File: src/rtl/alu_pkg.sv
// alu_pkg: ALU opcodes, FSM state encoding and opcode classification.
// ALU_MC_DIV_EN makes code 100 an iterative divide instead of an illegal code.
package alu_pkg;
  localparam logic [2:0] ALU_AND = 3'b000;
  localparam logic [2:0] ALU_OR  = 3'b001;
  localparam logic [2:0] ALU_ADD = 3'b010;
  localparam logic [2:0] ALU_MUL = 3'b011;
  localparam logic [2:0] ALU_DIV = 3'b100;
  localparam logic [2:0] ALU_SUB = 3'b110;
  localparam logic [2:0] ALU_SLT = 3'b111;
  typedef enum logic [1:0] {
    IDLE = 2'b00,
    BUSY = 2'b01,
    DONE = 2'b10
  } state_t;
  function automatic logic is_iter(input logic [2:0] op);
`ifdef ALU_MC_DIV_EN
    return op == ALU_MUL || op == ALU_DIV;
`else
    return op == ALU_MUL;
`endif
  endfunction
  function automatic logic is_single(input logic [2:0] op);
    return op inside {ALU_AND, ALU_OR, ALU_ADD, ALU_SUB, ALU_SLT};
  endfunction
endpackage

File: src/rtl/alu_iter_unit.sv
// alu_iter_unit: radix-2 shift-add multiplier and, with ALU_MC_DIV_EN, restoring divider.
// result_o presents the value produced by the iteration completing on this edge.
module alu_iter_unit
  import alu_pkg::*;
#(
  parameter int WIDTH = 32,
  parameter int CNT_W = $clog2(WIDTH) + 1
) (
  input  logic             clk_i,
  input  logic             rst_n_i,
  input  logic             start_i,
`ifdef ALU_MC_DIV_EN
  input  logic             div_i,
`endif
  input  logic [WIDTH-1:0] a_i,
  input  logic [WIDTH-1:0] b_i,
  output logic [WIDTH-1:0] result_o,
  output logic             last_o
);
  logic [WIDTH-1:0] acc_q, acc_d;
  logic [WIDTH-1:0] opa_q, opa_d;
  logic [WIDTH-1:0] opb_q, opb_d;
  logic [CNT_W-1:0] cnt_q, cnt_d;
`ifdef ALU_MC_DIV_EN
  // opa holds the divisor, opb the dividend shifting out / quotient shifting in
  logic             div_q, div_d;
  logic [WIDTH:0]   rem_sh, diff;
`endif

  always_comb begin
    acc_d = acc_q;
    opa_d = opa_q;
    opb_d = opb_q;
    cnt_d = cnt_q;
`ifdef ALU_MC_DIV_EN
    div_d  = div_q;
    rem_sh = {acc_q, opb_q[WIDTH-1]};
    diff   = rem_sh - {1'b0, opa_q};
`endif
    if (start_i) begin
      acc_d = '0;
      cnt_d = CNT_W'(WIDTH);
`ifdef ALU_MC_DIV_EN
      div_d = div_i;
      opa_d = div_i ? b_i : a_i;
      opb_d = div_i ? a_i : b_i;
`else
      opa_d = a_i;
      opb_d = b_i;
`endif
    end else if (cnt_q != '0) begin
      cnt_d = cnt_q - CNT_W'(1);
      acc_d = acc_q + (opb_q[0] ? opa_q : '0);
      opa_d = opa_q << 1;
      opb_d = opb_q >> 1;
`ifdef ALU_MC_DIV_EN
      if (div_q) begin
        acc_d = diff[WIDTH] ? rem_sh[WIDTH-1:0] : diff[WIDTH-1:0];
        opa_d = opa_q;
        opb_d = {opb_q[WIDTH-2:0], ~diff[WIDTH]};
      end
`endif
    end
  end

  always_ff @(posedge clk_i or negedge rst_n_i) begin
    if (!rst_n_i) begin
      acc_q <= '0;
      opa_q <= '0;
      opb_q <= '0;
      cnt_q <= '0;
`ifdef ALU_MC_DIV_EN
      div_q <= 1'b0;
`endif
    end else begin
      acc_q <= acc_d;
      opa_q <= opa_d;
      opb_q <= opb_d;
      cnt_q <= cnt_d;
`ifdef ALU_MC_DIV_EN
      div_q <= div_d;
`endif
    end
  end

`ifdef ALU_MC_DIV_EN
  assign result_o = div_q ? opb_d : acc_d;
`else
  assign result_o = acc_d;
`endif
  assign last_o = cnt_q == CNT_W'(1);
endmodule

File: src/rtl/alu_multicycle.sv
// alu_multicycle: handshaked multi-cycle ALU with registered result and flags.
// ALU_MC_DIV_EN enables the iterative unsigned divide on code 100.
module alu_multicycle
  import alu_pkg::*;
#(
  parameter int WIDTH = 32,
  parameter int CNT_W = $clog2(WIDTH) + 1
) (
  input  logic             clk_i,
  input  logic             rst_n_i,
  input  logic             valid_i,
  output logic             ready_o,
  input  logic [2:0]       ALUCtrl_i,
  input  logic [WIDTH-1:0] data1_i,
  input  logic [WIDTH-1:0] data2_i,
  output logic             valid_o,
  input  logic             ready_i,
  output logic [WIDTH-1:0] data_o,
  output logic             Zero_o,
  output logic             Ovf_o,
  output logic             Illegal_o
);
  state_t           state_q, state_d;
  logic [WIDTH-1:0] data_q, data_d;
  logic             zero_q, zero_d;
  logic             ovf_q, ovf_d;
  logic             ill_q, ill_d;
  logic             accept, start, slt, ovf_c, iter_last;
  logic [WIDTH-1:0] sum, dif, alu_res, iter_res;

  alu_iter_unit #(.WIDTH(WIDTH), .CNT_W(CNT_W)) u_iter (
    .clk_i    (clk_i),
    .rst_n_i  (rst_n_i),
    .start_i  (start),
`ifdef ALU_MC_DIV_EN
    .div_i    (ALUCtrl_i == ALU_DIV),
`endif
    .a_i      (data1_i),
    .b_i      (data2_i),
    .result_o (iter_res),
    .last_o   (iter_last)
  );

  always_comb begin
    accept  = valid_i && state_q == IDLE;
    start   = accept && is_iter(ALUCtrl_i);
    sum     = data1_i + data2_i;
    dif     = data1_i - data2_i;
    slt     = $signed(data1_i) < $signed(data2_i);
    alu_res = ALUCtrl_i == ALU_AND ? data1_i & data2_i :
              ALUCtrl_i == ALU_OR  ? data1_i | data2_i :
              ALUCtrl_i == ALU_ADD ? sum :
              ALUCtrl_i == ALU_SUB ? dif :
              ALUCtrl_i == ALU_SLT ? WIDTH'(slt) : '0;
    ovf_c   = ALUCtrl_i == ALU_ADD ? data1_i[WIDTH-1] == data2_i[WIDTH-1] && sum[WIDTH-1] != data1_i[WIDTH-1] :
              ALUCtrl_i == ALU_SUB ? data1_i[WIDTH-1] != data2_i[WIDTH-1] && dif[WIDTH-1] != data1_i[WIDTH-1] :
              1'b0;
    state_d = state_q;
    data_d  = data_q;
    zero_d  = zero_q;
    ovf_d   = ovf_q;
    ill_d   = ill_q;
    if (start) begin
      state_d = BUSY;
    end else if (accept) begin
      state_d = DONE;
      data_d  = alu_res;
      zero_d  = alu_res == '0;
      ovf_d   = ovf_c;
      ill_d   = !is_single(ALUCtrl_i);
    end else if (state_q == BUSY && iter_last) begin
      state_d = DONE;
      data_d  = iter_res;
      zero_d  = iter_res == '0;
      ovf_d   = 1'b0;
      ill_d   = 1'b0;
    end else if (state_q == DONE && ready_i) begin
      state_d = IDLE;
    end
  end

  always_ff @(posedge clk_i or negedge rst_n_i) begin
    if (!rst_n_i) begin
      state_q <= IDLE;
      data_q  <= '0;
      zero_q  <= 1'b0;
      ovf_q   <= 1'b0;
      ill_q   <= 1'b0;
    end else begin
      state_q <= state_d;
      data_q  <= data_d;
      zero_q  <= zero_d;
      ovf_q   <= ovf_d;
      ill_q   <= ill_d;
    end
  end

  assign ready_o   = state_q == IDLE;
  assign valid_o   = state_q == DONE;
  assign data_o    = data_q;
  assign Zero_o    = zero_q;
  assign Ovf_o     = ovf_q;
  assign Illegal_o = ill_q;
endmodule

File: config.mk
export PLATFORM = asap7
export DESIGN_NAME = alu_multicycle
export DESIGN_NICKNAME = d
export VERILOG_FILES = /design/src/rtl/alu_pkg.sv /design/src/rtl/alu_iter_unit.sv /design/src/rtl/alu_multicycle.sv
export SDC_FILE = /design/constraint.sdc
export NUM_CORES = 1
export LEC_CHECK = 0
export CAP_MARGIN = 20
export CORE_MARGIN = 1
export CORE_UTILIZATION = 45
export CORNER = BC
export DETAILED_ROUTE_END_ITERATION = 10
export DONT_BUFFER_PORTS = 1
export SETUP_SLACK_MARGIN = 50.0
export SLEW_MARGIN = 20
export SYNTH_ARGS = -nofsm -noshare
export SYNTH_HDL_FRONTEND = slang
export SYNTH_SLANG_ARGS = --single-unit
File: constraint.sdc
# times in ps, capacitances in fF
create_clock -name clk_i -period 710 [get_ports clk_i]
set_input_delay 142 -clock clk_i [delete_from_list [all_inputs] [get_ports clk_i]]
set_output_delay 142 -clock clk_i [all_outputs]
set_load 10 [all_outputs]
After elaboration in Yosys (flattened, before gate mapping)
Cells that the tools add are included.
Storage, ports and cells
  register bits after elaboration: 139
  bits of input ports: 71
  word-level logic and storage cells: 73
  output and inout bits: 37
Operators by class
  bitwise logic cells: 3
  add/sub/neg operators: 4
  muxes and demuxes: 27
  reductions and logical operators: 17
  eq/ne operators: 12
  $lt $le $gt $ge: 1
Operators by type and width (count)
  $mux 32: 13
  $add 32x32->32: 2
  $logic_not 32->1: 2
  $and 32x32->32: 1
  $lt 32x32->1: 1
  $or 32x32->32: 1
  $sub 32x32->32: 1
  $mux 6: 2
  $mux 1: 8
  $mux 2: 4
  $eq 3x2->1 const B: 2
  $eq 3x3->1 const B: 2
  $eq 6x1->1 const B: 1
  $logic_and 1x1->1: 6
  $reduce_bool 6->1: 1
  $sub 6x1->6 const B: 1
  $reduce_bool 5->1: 1
  $reduce_bool 2->1: 2
  $reduce_bool 4->1: 1
  $eq 3x1->1 const B: 1
  $logic_not 3->1: 1
  $ne 1x1->1: 3
  $eq 2x1->1 const B: 1
  $eq 2x2->1 const B: 1
  5 further kinds: 5

Depth between registers and ports, before layout
  word-level depth: 8
  gate-level depth with buffers: 21
  mapped depth without buffers: 15

Modules after synthesis
Synthesis repeated with hierarchy kept, for this count alone.
Unflattened totals
  cells, all modules: 2088
  area total of the unflattened synthesis: 253.109 µm²
Modules (own cells, without submodules)
  alu_iter_unit: instances 1, seq. area each 38.666 µm², cells an instance 1023, area each 129.295 µm²
  alu_multicycle: instances 1, seq. area each 14.026 µm², cells an instance 1065, area each 123.813 µm²

Worst setup path after synthesis
Ideal clock, no wire load.
  kind: reg-to-reg
  start point: register u_iter.opb_q[0]
  end point: register zero_q, in the netlist Zero_o
  cell stages (with the launch flop): 21
  setup slack: 135.6 ps
  required time: 695.3 ps
  arrival time: 559.7 ps
  buffers on the path: 5
  clock period less this slack: 574.4 ps
  setup time: 14.7 ps
  cell sequence: DFFASRHQNx1 -> BUFx3 -> BUFx3 -> BUFx2 -> BUFx2 -> BUFx2 -> OR3x1 -> FAx1 -> INVx1 -> AO221x1 -> OA221x2 -> AO21x1 -> AO221x1 -> OA211x2 -> OA31x2 -> OR3x1 -> OR5x1 -> NOR3x1 -> AND5x1 -> AND5x1 -> OA31x2
On the way
  longest elaborated chain between the ends: 7
RTL lines
  start, declared: RTL line alu_iter_unit.sv:22  | logic [WIDTH-1:0] opb_q, opb_d;
  start signal, assigned: RTL line alu_iter_unit.sv:78  | opb_q <= opb_d;
  $mux 32: RTL line alu_iter_unit.sv:53  | acc_d = acc_q + (opb_q[0] ? opa_q : '0);
  $add 32x32->32: RTL line alu_iter_unit.sv:53
  $mux 32: RTL line alu_iter_unit.sv:51  | end else if (cnt_q != '0) begin
  $mux 32: RTL line alu_iter_unit.sv:40  | if (start_i) begin
  $logic_not 32->1: RTL line alu_multicycle.sv:74  | zero_d = iter_res == '0;
  $mux 1: RTL line alu_multicycle.sv:71  | end else if (state_q == BUSY && iter_last) begin
  $mux 1: RTL line alu_multicycle.sv:65  | end else if (accept) begin
  end signal, assigned: RTL line alu_multicycle.sv:92  | zero_q <= zero_d;
  end, declared: RTL line alu_multicycle.sv:25  | logic zero_q, zero_d;
No other way between the ends. The select of a mux whose other input is x is not followed.
A chain may end at the register's enable or synchronous reset.

Worst setup path in the final report
  start point: register u_iter.cnt_q[0]
  end point: register zero_q, in the netlist Zero_o
On the way
  longest elaborated chain between the ends: 6
  elaborated cells between the ends (all ways): 10
  classes of those cells: eq/ne (1); mux (4); reduce/logical (5)
RTL lines
  start, declared: RTL line alu_iter_unit.sv:23  | logic [CNT_W-1:0] cnt_q, cnt_d;
  start signal, assigned: RTL line alu_iter_unit.sv:79  | cnt_q <= cnt_d;
  $reduce_bool 6->1: RTL line alu_iter_unit.sv:51
  $mux 32: RTL line alu_iter_unit.sv:51
  $mux 32: RTL line alu_iter_unit.sv:40
  via iter_res[8]: RTL line alu_multicycle.sv:29  | logic [WIDTH-1:0] sum, dif, alu_res, iter_res;
  $logic_not 32->1: RTL line alu_multicycle.sv:74
  $mux 1: RTL line alu_multicycle.sv:71
  $mux 1: RTL line alu_multicycle.sv:65
The timed path passes the listed nets, and every way through them passes these cells. The select of a mux whose other input is x is not followed.

==> impl_results.html <==
<table>
<tr><th>Metric</th><th>Value</th></tr>
<tr><th colspan="2">Critical path</th></tr>
<tr><td>Crit Reg-Reg Endpoint</td><td>Zero_o</td></tr>
<tr><td>Crit path max fanout</td><td>34</td></tr>
<tr><td>Startpoint class of the critical path</td><td>flip-flop</td></tr>
<tr><td>Internal reg-to-reg setup slack</td><td>around 190 ps</td></tr>
<tr><td>CP bufs+invs</td><td>1</td></tr>
<tr><td>Arrival time at the worst endpoint</td><td>around 570 ps</td></tr>
<tr><td>Stage delay of the slowest cell on the critical path</td><td>roughly 70 ps</td></tr>
<tr><td>Family with the most delay on the worst path</td><td>simple AND/OR/NAND/NOR gates</td></tr>
<tr><td>Critical Path End Type</td><td>flip-flop</td></tr>
<tr><td>Depth of the worst register-to-register path</td><td>14</td></tr>
<tr><td>Crit-path most repeated cell</td><td>AND5x1</td></tr>
<tr><td>Worst reg2reg startpoint</td><td>u_iter.cnt_q[0]</td></tr>
<tr><td>Crit-path slowest cell</td><td>AND2x2</td></tr>
<tr><td>Required time of the critical path</td><td>between 700 and 800 ps</td></tr>
<tr><td>Critical Path, Cell by Cell</td><td>AND5x1 &gt; BUFx3 &gt; AND2x2 &gt; NOR2x1 &gt; OA211x2 &gt; AOI211x1 &gt; NAND2x1 &gt; AO21x1 &gt; OR5x1 &gt; OR5x1 &gt; NOR3x1 &gt; AND5x1 &gt; AND5x1 &gt; OA31x2</td></tr>
<tr><td>Worst Path Class, Setup</td><td>reg2reg</td></tr>
<tr><th colspan="2">Floorplanning</th></tr>
<tr><td>Die Y</td><td>25.37 um</td></tr>
<tr><td>Width of the die</td><td>25.37 um</td></tr>
<tr><td>Total core area</td><td>541.7 um2</td></tr>
<tr><td>Effective utilization at floorplan</td><td>0.4536</td></tr>
<tr><td>DIE AREA</td><td>643.4 um2</td></tr>
<tr><td>Site row count</td><td>86</td></tr>
<tr><td>Number of placed I/O pins</td><td>roughly 110</td></tr>
<tr><th colspan="2">Cells and area</th></tr>
<tr><td>Final instance count without filler cells</td><td>about 2200</td></tr>
<tr><td>Share of cells above drive strength 1</td><td>0.3324</td></tr>
<tr><td>Fill cell count</td><td>between 2000 and 3000</td></tr>
<tr><td>Total inserted antenna cells</td><td>0</td></tr>
<tr><td>Sequential standard cell area</td><td>between 50 and 60 um2</td></tr>
<tr><td>Final-stage net count</td><td>between 2000 and 2500</td></tr>
<tr><td>Multi-input logic area</td><td>around 170 um2</td></tr>
<tr><td>Area growth from synthesis to layout</td><td>2.736%</td></tr>
<tr><th colspan="2">Min path</th></tr>
<tr><td>Worst min-delay path endpoint</td><td>state_q[0]</td></tr>
<tr><td>Class of the tightest hold or removal check</td><td>reg2reg</td></tr>
<tr><td>Source of the worst hold timing path</td><td>state_q[0]</td></tr>
<tr><td>Hold path depth</td><td>1</td></tr>
<tr><th colspan="2">Global route</th></tr>
<tr><td>Wire length of the first global-routing pass</td><td>around 9.5 mm</td></tr>
<tr><td>Pin count of the biggest net entering global routing</td><td>140</td></tr>
<tr><td>Overall overflow remaining after global route</td><td>0</td></tr>
<tr><td>Number of global-route vias before repair</td><td>~16000</td></tr>
<tr><td>Global Route Usage Sum</td><td>0.1186</td></tr>
<tr><th colspan="2">Routing</th></tr>
<tr><td>Routed length per instance</td><td>2.901 um</td></tr>
<tr><td>Vias per cell</td><td>~8.8</td></tr>
<tr><td>M2 WL</td><td>2.474 mm</td></tr>
<tr><td>Drc violations</td><td>0</td></tr>
<tr><td>Highest metal layer with signal wires</td><td>M5</td></tr>
<tr><td>Detailed-route wire length</td><td>6.435 mm</td></tr>
<tr><td>Router iterations before antenna repair</td><td>4</td></tr>
<tr><td>Iteration-0 DRC Markers</td><td>about 590</td></tr>
<tr><td>Number of nets with antenna violations after detailed routing</td><td>0</td></tr>
<tr><td>M4 Routed Length</td><td>slightly below 700 um</td></tr>
<tr><td>Sum of M3 wire segment lengths after detailed routing</td><td>between 3 and 4 mm</td></tr>
<tr><td>Number of vias in the routed layout</td><td>a little under 20000</td></tr>
<tr><th colspan="2">Synth</th></tr>
<tr><td>Netlist Area Pre-Place</td><td>around 250 um2</td></tr>
<tr><td>Gate count of the mapped netlist</td><td>between 2000 and 2500</td></tr>
<tr><td>Count of yosys warnings during synthesis</td><td>1</td></tr>
<tr><td>Fraction of the mapped netlist area in adder cells</td><td>0.06338</td></tr>
<tr><td>Xor and xnor area share after synthesis</td><td>0.08439</td></tr>
<tr><td>Largest family of logic cells by synthesized area</td><td>compound AO/OA/AOI/OAI gates</td></tr>
<tr><td>Most frequently used flop master after synthesis</td><td>DFFASRHQNx1</td></tr>
<tr><td>Distinct cell type count after synthesis</td><td>a little under 50</td></tr>
<tr><td>FF+latch count, synth</td><td>between 100 and 150</td></tr>
<tr><td>Post-Syn Area per Cell</td><td>~0.12 um2</td></tr>
<tr><td>Proportion of synthesized chip area in sequential cells</td><td>0.2145</td></tr>
<tr><td>Compound-Gate Fraction of Synth Area</td><td>0.3254</td></tr>
<tr><td>Post-synthesis simple-gate area fraction</td><td>0.2187</td></tr>
<tr><td>Ys async rst share</td><td>1.000</td></tr>
<tr><th colspan="2">Clocking</th></tr>
<tr><td>Post-CTS Resized</td><td>0</td></tr>
<tr><td>Cts hold-fix bufs</td><td>0</td></tr>
<tr><td>Max H-tree Level</td><td>4</td></tr>
<tr><td>TritonCTS clock tree</td><td>done</td></tr>
<tr><td>Number of clock buffers inserted by TritonCTS</td><td>17</td></tr>
<tr><td>TritonCTS sink count</td><td>roughly 140</td></tr>
<tr><td>Root Driver</td><td>BUFx8</td></tr>
<tr><td>Clock Latency Late Sink</td><td>between 60 and 70 ps</td></tr>
<tr><td>Maximum root-to-sink buffer count</td><td>2</td></tr>
<tr><td>Buffer count from post-CTS setup fixing</td><td>0</td></tr>
<tr><td>CTS clock-pin slew for the worst setup and hold paths</td><td>around 10 ps</td></tr>
<tr><th colspan="2">STA</th></tr>
<tr><td>Slew @ Worst Pin</td><td>approximately 300 ps</td></tr>
<tr><td>Count of final hold-check violations</td><td>0</td></tr>
<tr><td>Part of the cycle the worst path needs</td><td>0.7330</td></tr>
<tr><td>Final Critical Period</td><td>between 500 and 600 ps</td></tr>
<tr><td>Fin. max-slew vios</td><td>0</td></tr>
<tr><td>Setup repair after global routing missed its margin</td><td>false</td></tr>
<tr><td>Remaining max-slew budget at the tightest pin</td><td>0.05802</td></tr>
<tr><td>Post-Route Skew</td><td>roughly 8.9 ps</td></tr>
<tr><td>Setup TNS</td><td>0 ps</td></tr>
<tr><td>Max frequency</td><td>1922 MHz</td></tr>
<tr><td>Final count of negative-setup-slack endpoints</td><td>0</td></tr>
<tr><th colspan="2">Placement</th></tr>
<tr><td>Final estimated routing congestion in global placement</td><td>0.6026</td></tr>
<tr><td>HPWL after DPL</td><td>roughly 5 mm</td></tr>
<tr><td># placed instances</td><td>2185</td></tr>
<tr><td>Port Buf Inserts</td><td>0</td></tr>
<tr><th colspan="2">Run status</th></tr>
<tr><td>Status</td><td>complete, no violations</td></tr>
<tr><th colspan="2">Pwr</th></tr>
<tr><td>Static leakage</td><td>about 170 nW</td></tr>
<tr><td>Maximum vdd ir drop</td><td>roughly 0.0014 V</td></tr>
<tr><td>Power density of the placed cells</td><td>between 3000 and 4000 nW/um2</td></tr>
<tr><th colspan="2">Flow run</th></tr>
<tr><td>Number of max-capacitance violations reported</td><td>0</td></tr>
</table>
[placed cells by master, fill, tap and decap left out, types with 56 or more instances in the layout]
master and count:
DFFASRHQNx1 139, TIEHIx1 139, OR2x2 69, AO21x1 263, AND3x1 65, INVx1 212, NAND2x1 96, XNOR2x2 82
OA21x2 56, MAJx2 114, OA211x2 100, AND2x2 114, NOR2x1 90
[Yosys cell counts, types with 53 or more instances]
| master | number | area, um2 |
|---|---|---|
| AO21x1 | 263 | 23.01 |
| INVx1 | 212 | 9.273 |
| BUFx2 | 155 | 11.30 |
| DFFASRHQNx1 | 139 | 52.69 |
| AND2x2 | 114 | 9.973 |
| MAJx2 | 114 | 14.96 |
| OA211x2 | 100 | 11.66 |
| NAND2x1 | 97 | 8.486 |
| NOR2x1 | 90 | 7.873 |
| XNOR2x2 | 82 | 13.15 |
| OR2x2 | 69 | 6.036 |
| AND3x1 | 65 | 5.686 |
| OA21x2 | 56 | 5.715 |
| OR3x1 | 53 | 4.636 |
[routing by layer]
| metal | track usage | vias up |
|---|---|---|
| M1 | - | 7038 |
| M2 | 0.2847 | 10990 |
| M3 | 0.2350 | 1262 |
| M4 | 0.03021 | 137 |
| M5 | 0.02691 | 0 |
| M6 | 0 | 0 |
| M7 | 0 | - |
[flip-flops by register name, summed over array words and instances (netlist names)]
register	count
state_q	2
Zero_o	1
u_iter.opb_q	32
Illegal_o	1
u_iter.acc_q	32
u_iter.cnt_q	6
u_iter.opa_q	32
Ovf_o	1
data_o	32
[cell type report]
| cell class | count | area share |
|---|---|---|
| clock buffers | 20 | 0.02357 |
| clock inverters | 12 | 0.006469 |
| inverters | 213 | 0.03697 |
| multi-input cells | 1509 | 0.6738 |
| flip-flops and latches | 139 | 0.2088 |
| well taps | 172 | 0.01987 |
| tie cells | 139 | 0.02409 |
| repair buffers | 14 | 0.006469 |
[logic make-up (layout without fill, tap and decap cells)]
kind of cell               Yosys count  count (layout)
AOI/OAI and AO/OA                  683             683
and+or+nand+nor                    580             580
buffers and inverters              389             259
DFF                                139             139
xor gates and xnor gates           129             129
adders and majority gates          117             117
other                                1             139
[through the flow]
| step | setup WS (ps) | area [um2] | hold slack, ps | utilization | power [W] |
|---|---|---|---|---|---|
| floorplan | 135.6 | 251.7 | 42.30 | - | 0.0003988 |
| global placement | 163.2 | 244.4 | 44.46 | 0.4512 | 0.0003948 |
| detailed placement | 158.7 | 244.4 | 45.03 | 0.4512 | 0.0003954 |
| CTS | 198.4 | 252.0 | 45.21 | 0.4652 | 0.0008148 |
| global route | 179.7 | 252.4 | 47.83 | 0.4660 | 0.0008399 |
| finish | 189.6 | 252.4 | 45.97 | 0.4660 | 0.0008171 |
[worst max path at each step]
stage	cells after the start	slack [ps]	start	endpoint
2_1_floorplan	20	136	u_iter.opb_q[0]	Zero_o
3_3_place_gp	12	163	valid_i	Zero_o
3_5_place_dp	12	159	valid_i	Zero_o
4_1_cts	14	198	u_iter.cnt_q[0]	Zero_o
5_1_grt	14	180	u_iter.cnt_q[0]	Zero_o
6_report	14	190	u_iter.cnt_q[0]	Zero_o
[power by group]
| part | total [W] | internal (W) | switching, W |
|---|---|---|---|
| logic | 0.000224 | 0.000112 | 0.000111 |
| clock network | 0.000418 | 0.000254 | 0.000164 |
| registers | 0.000175 | 0.000175 | 0 |
| total | 0.000817 | 0.000542 | 0.000275 |
No activity file was read; power rests on OpenSTA's default activity.
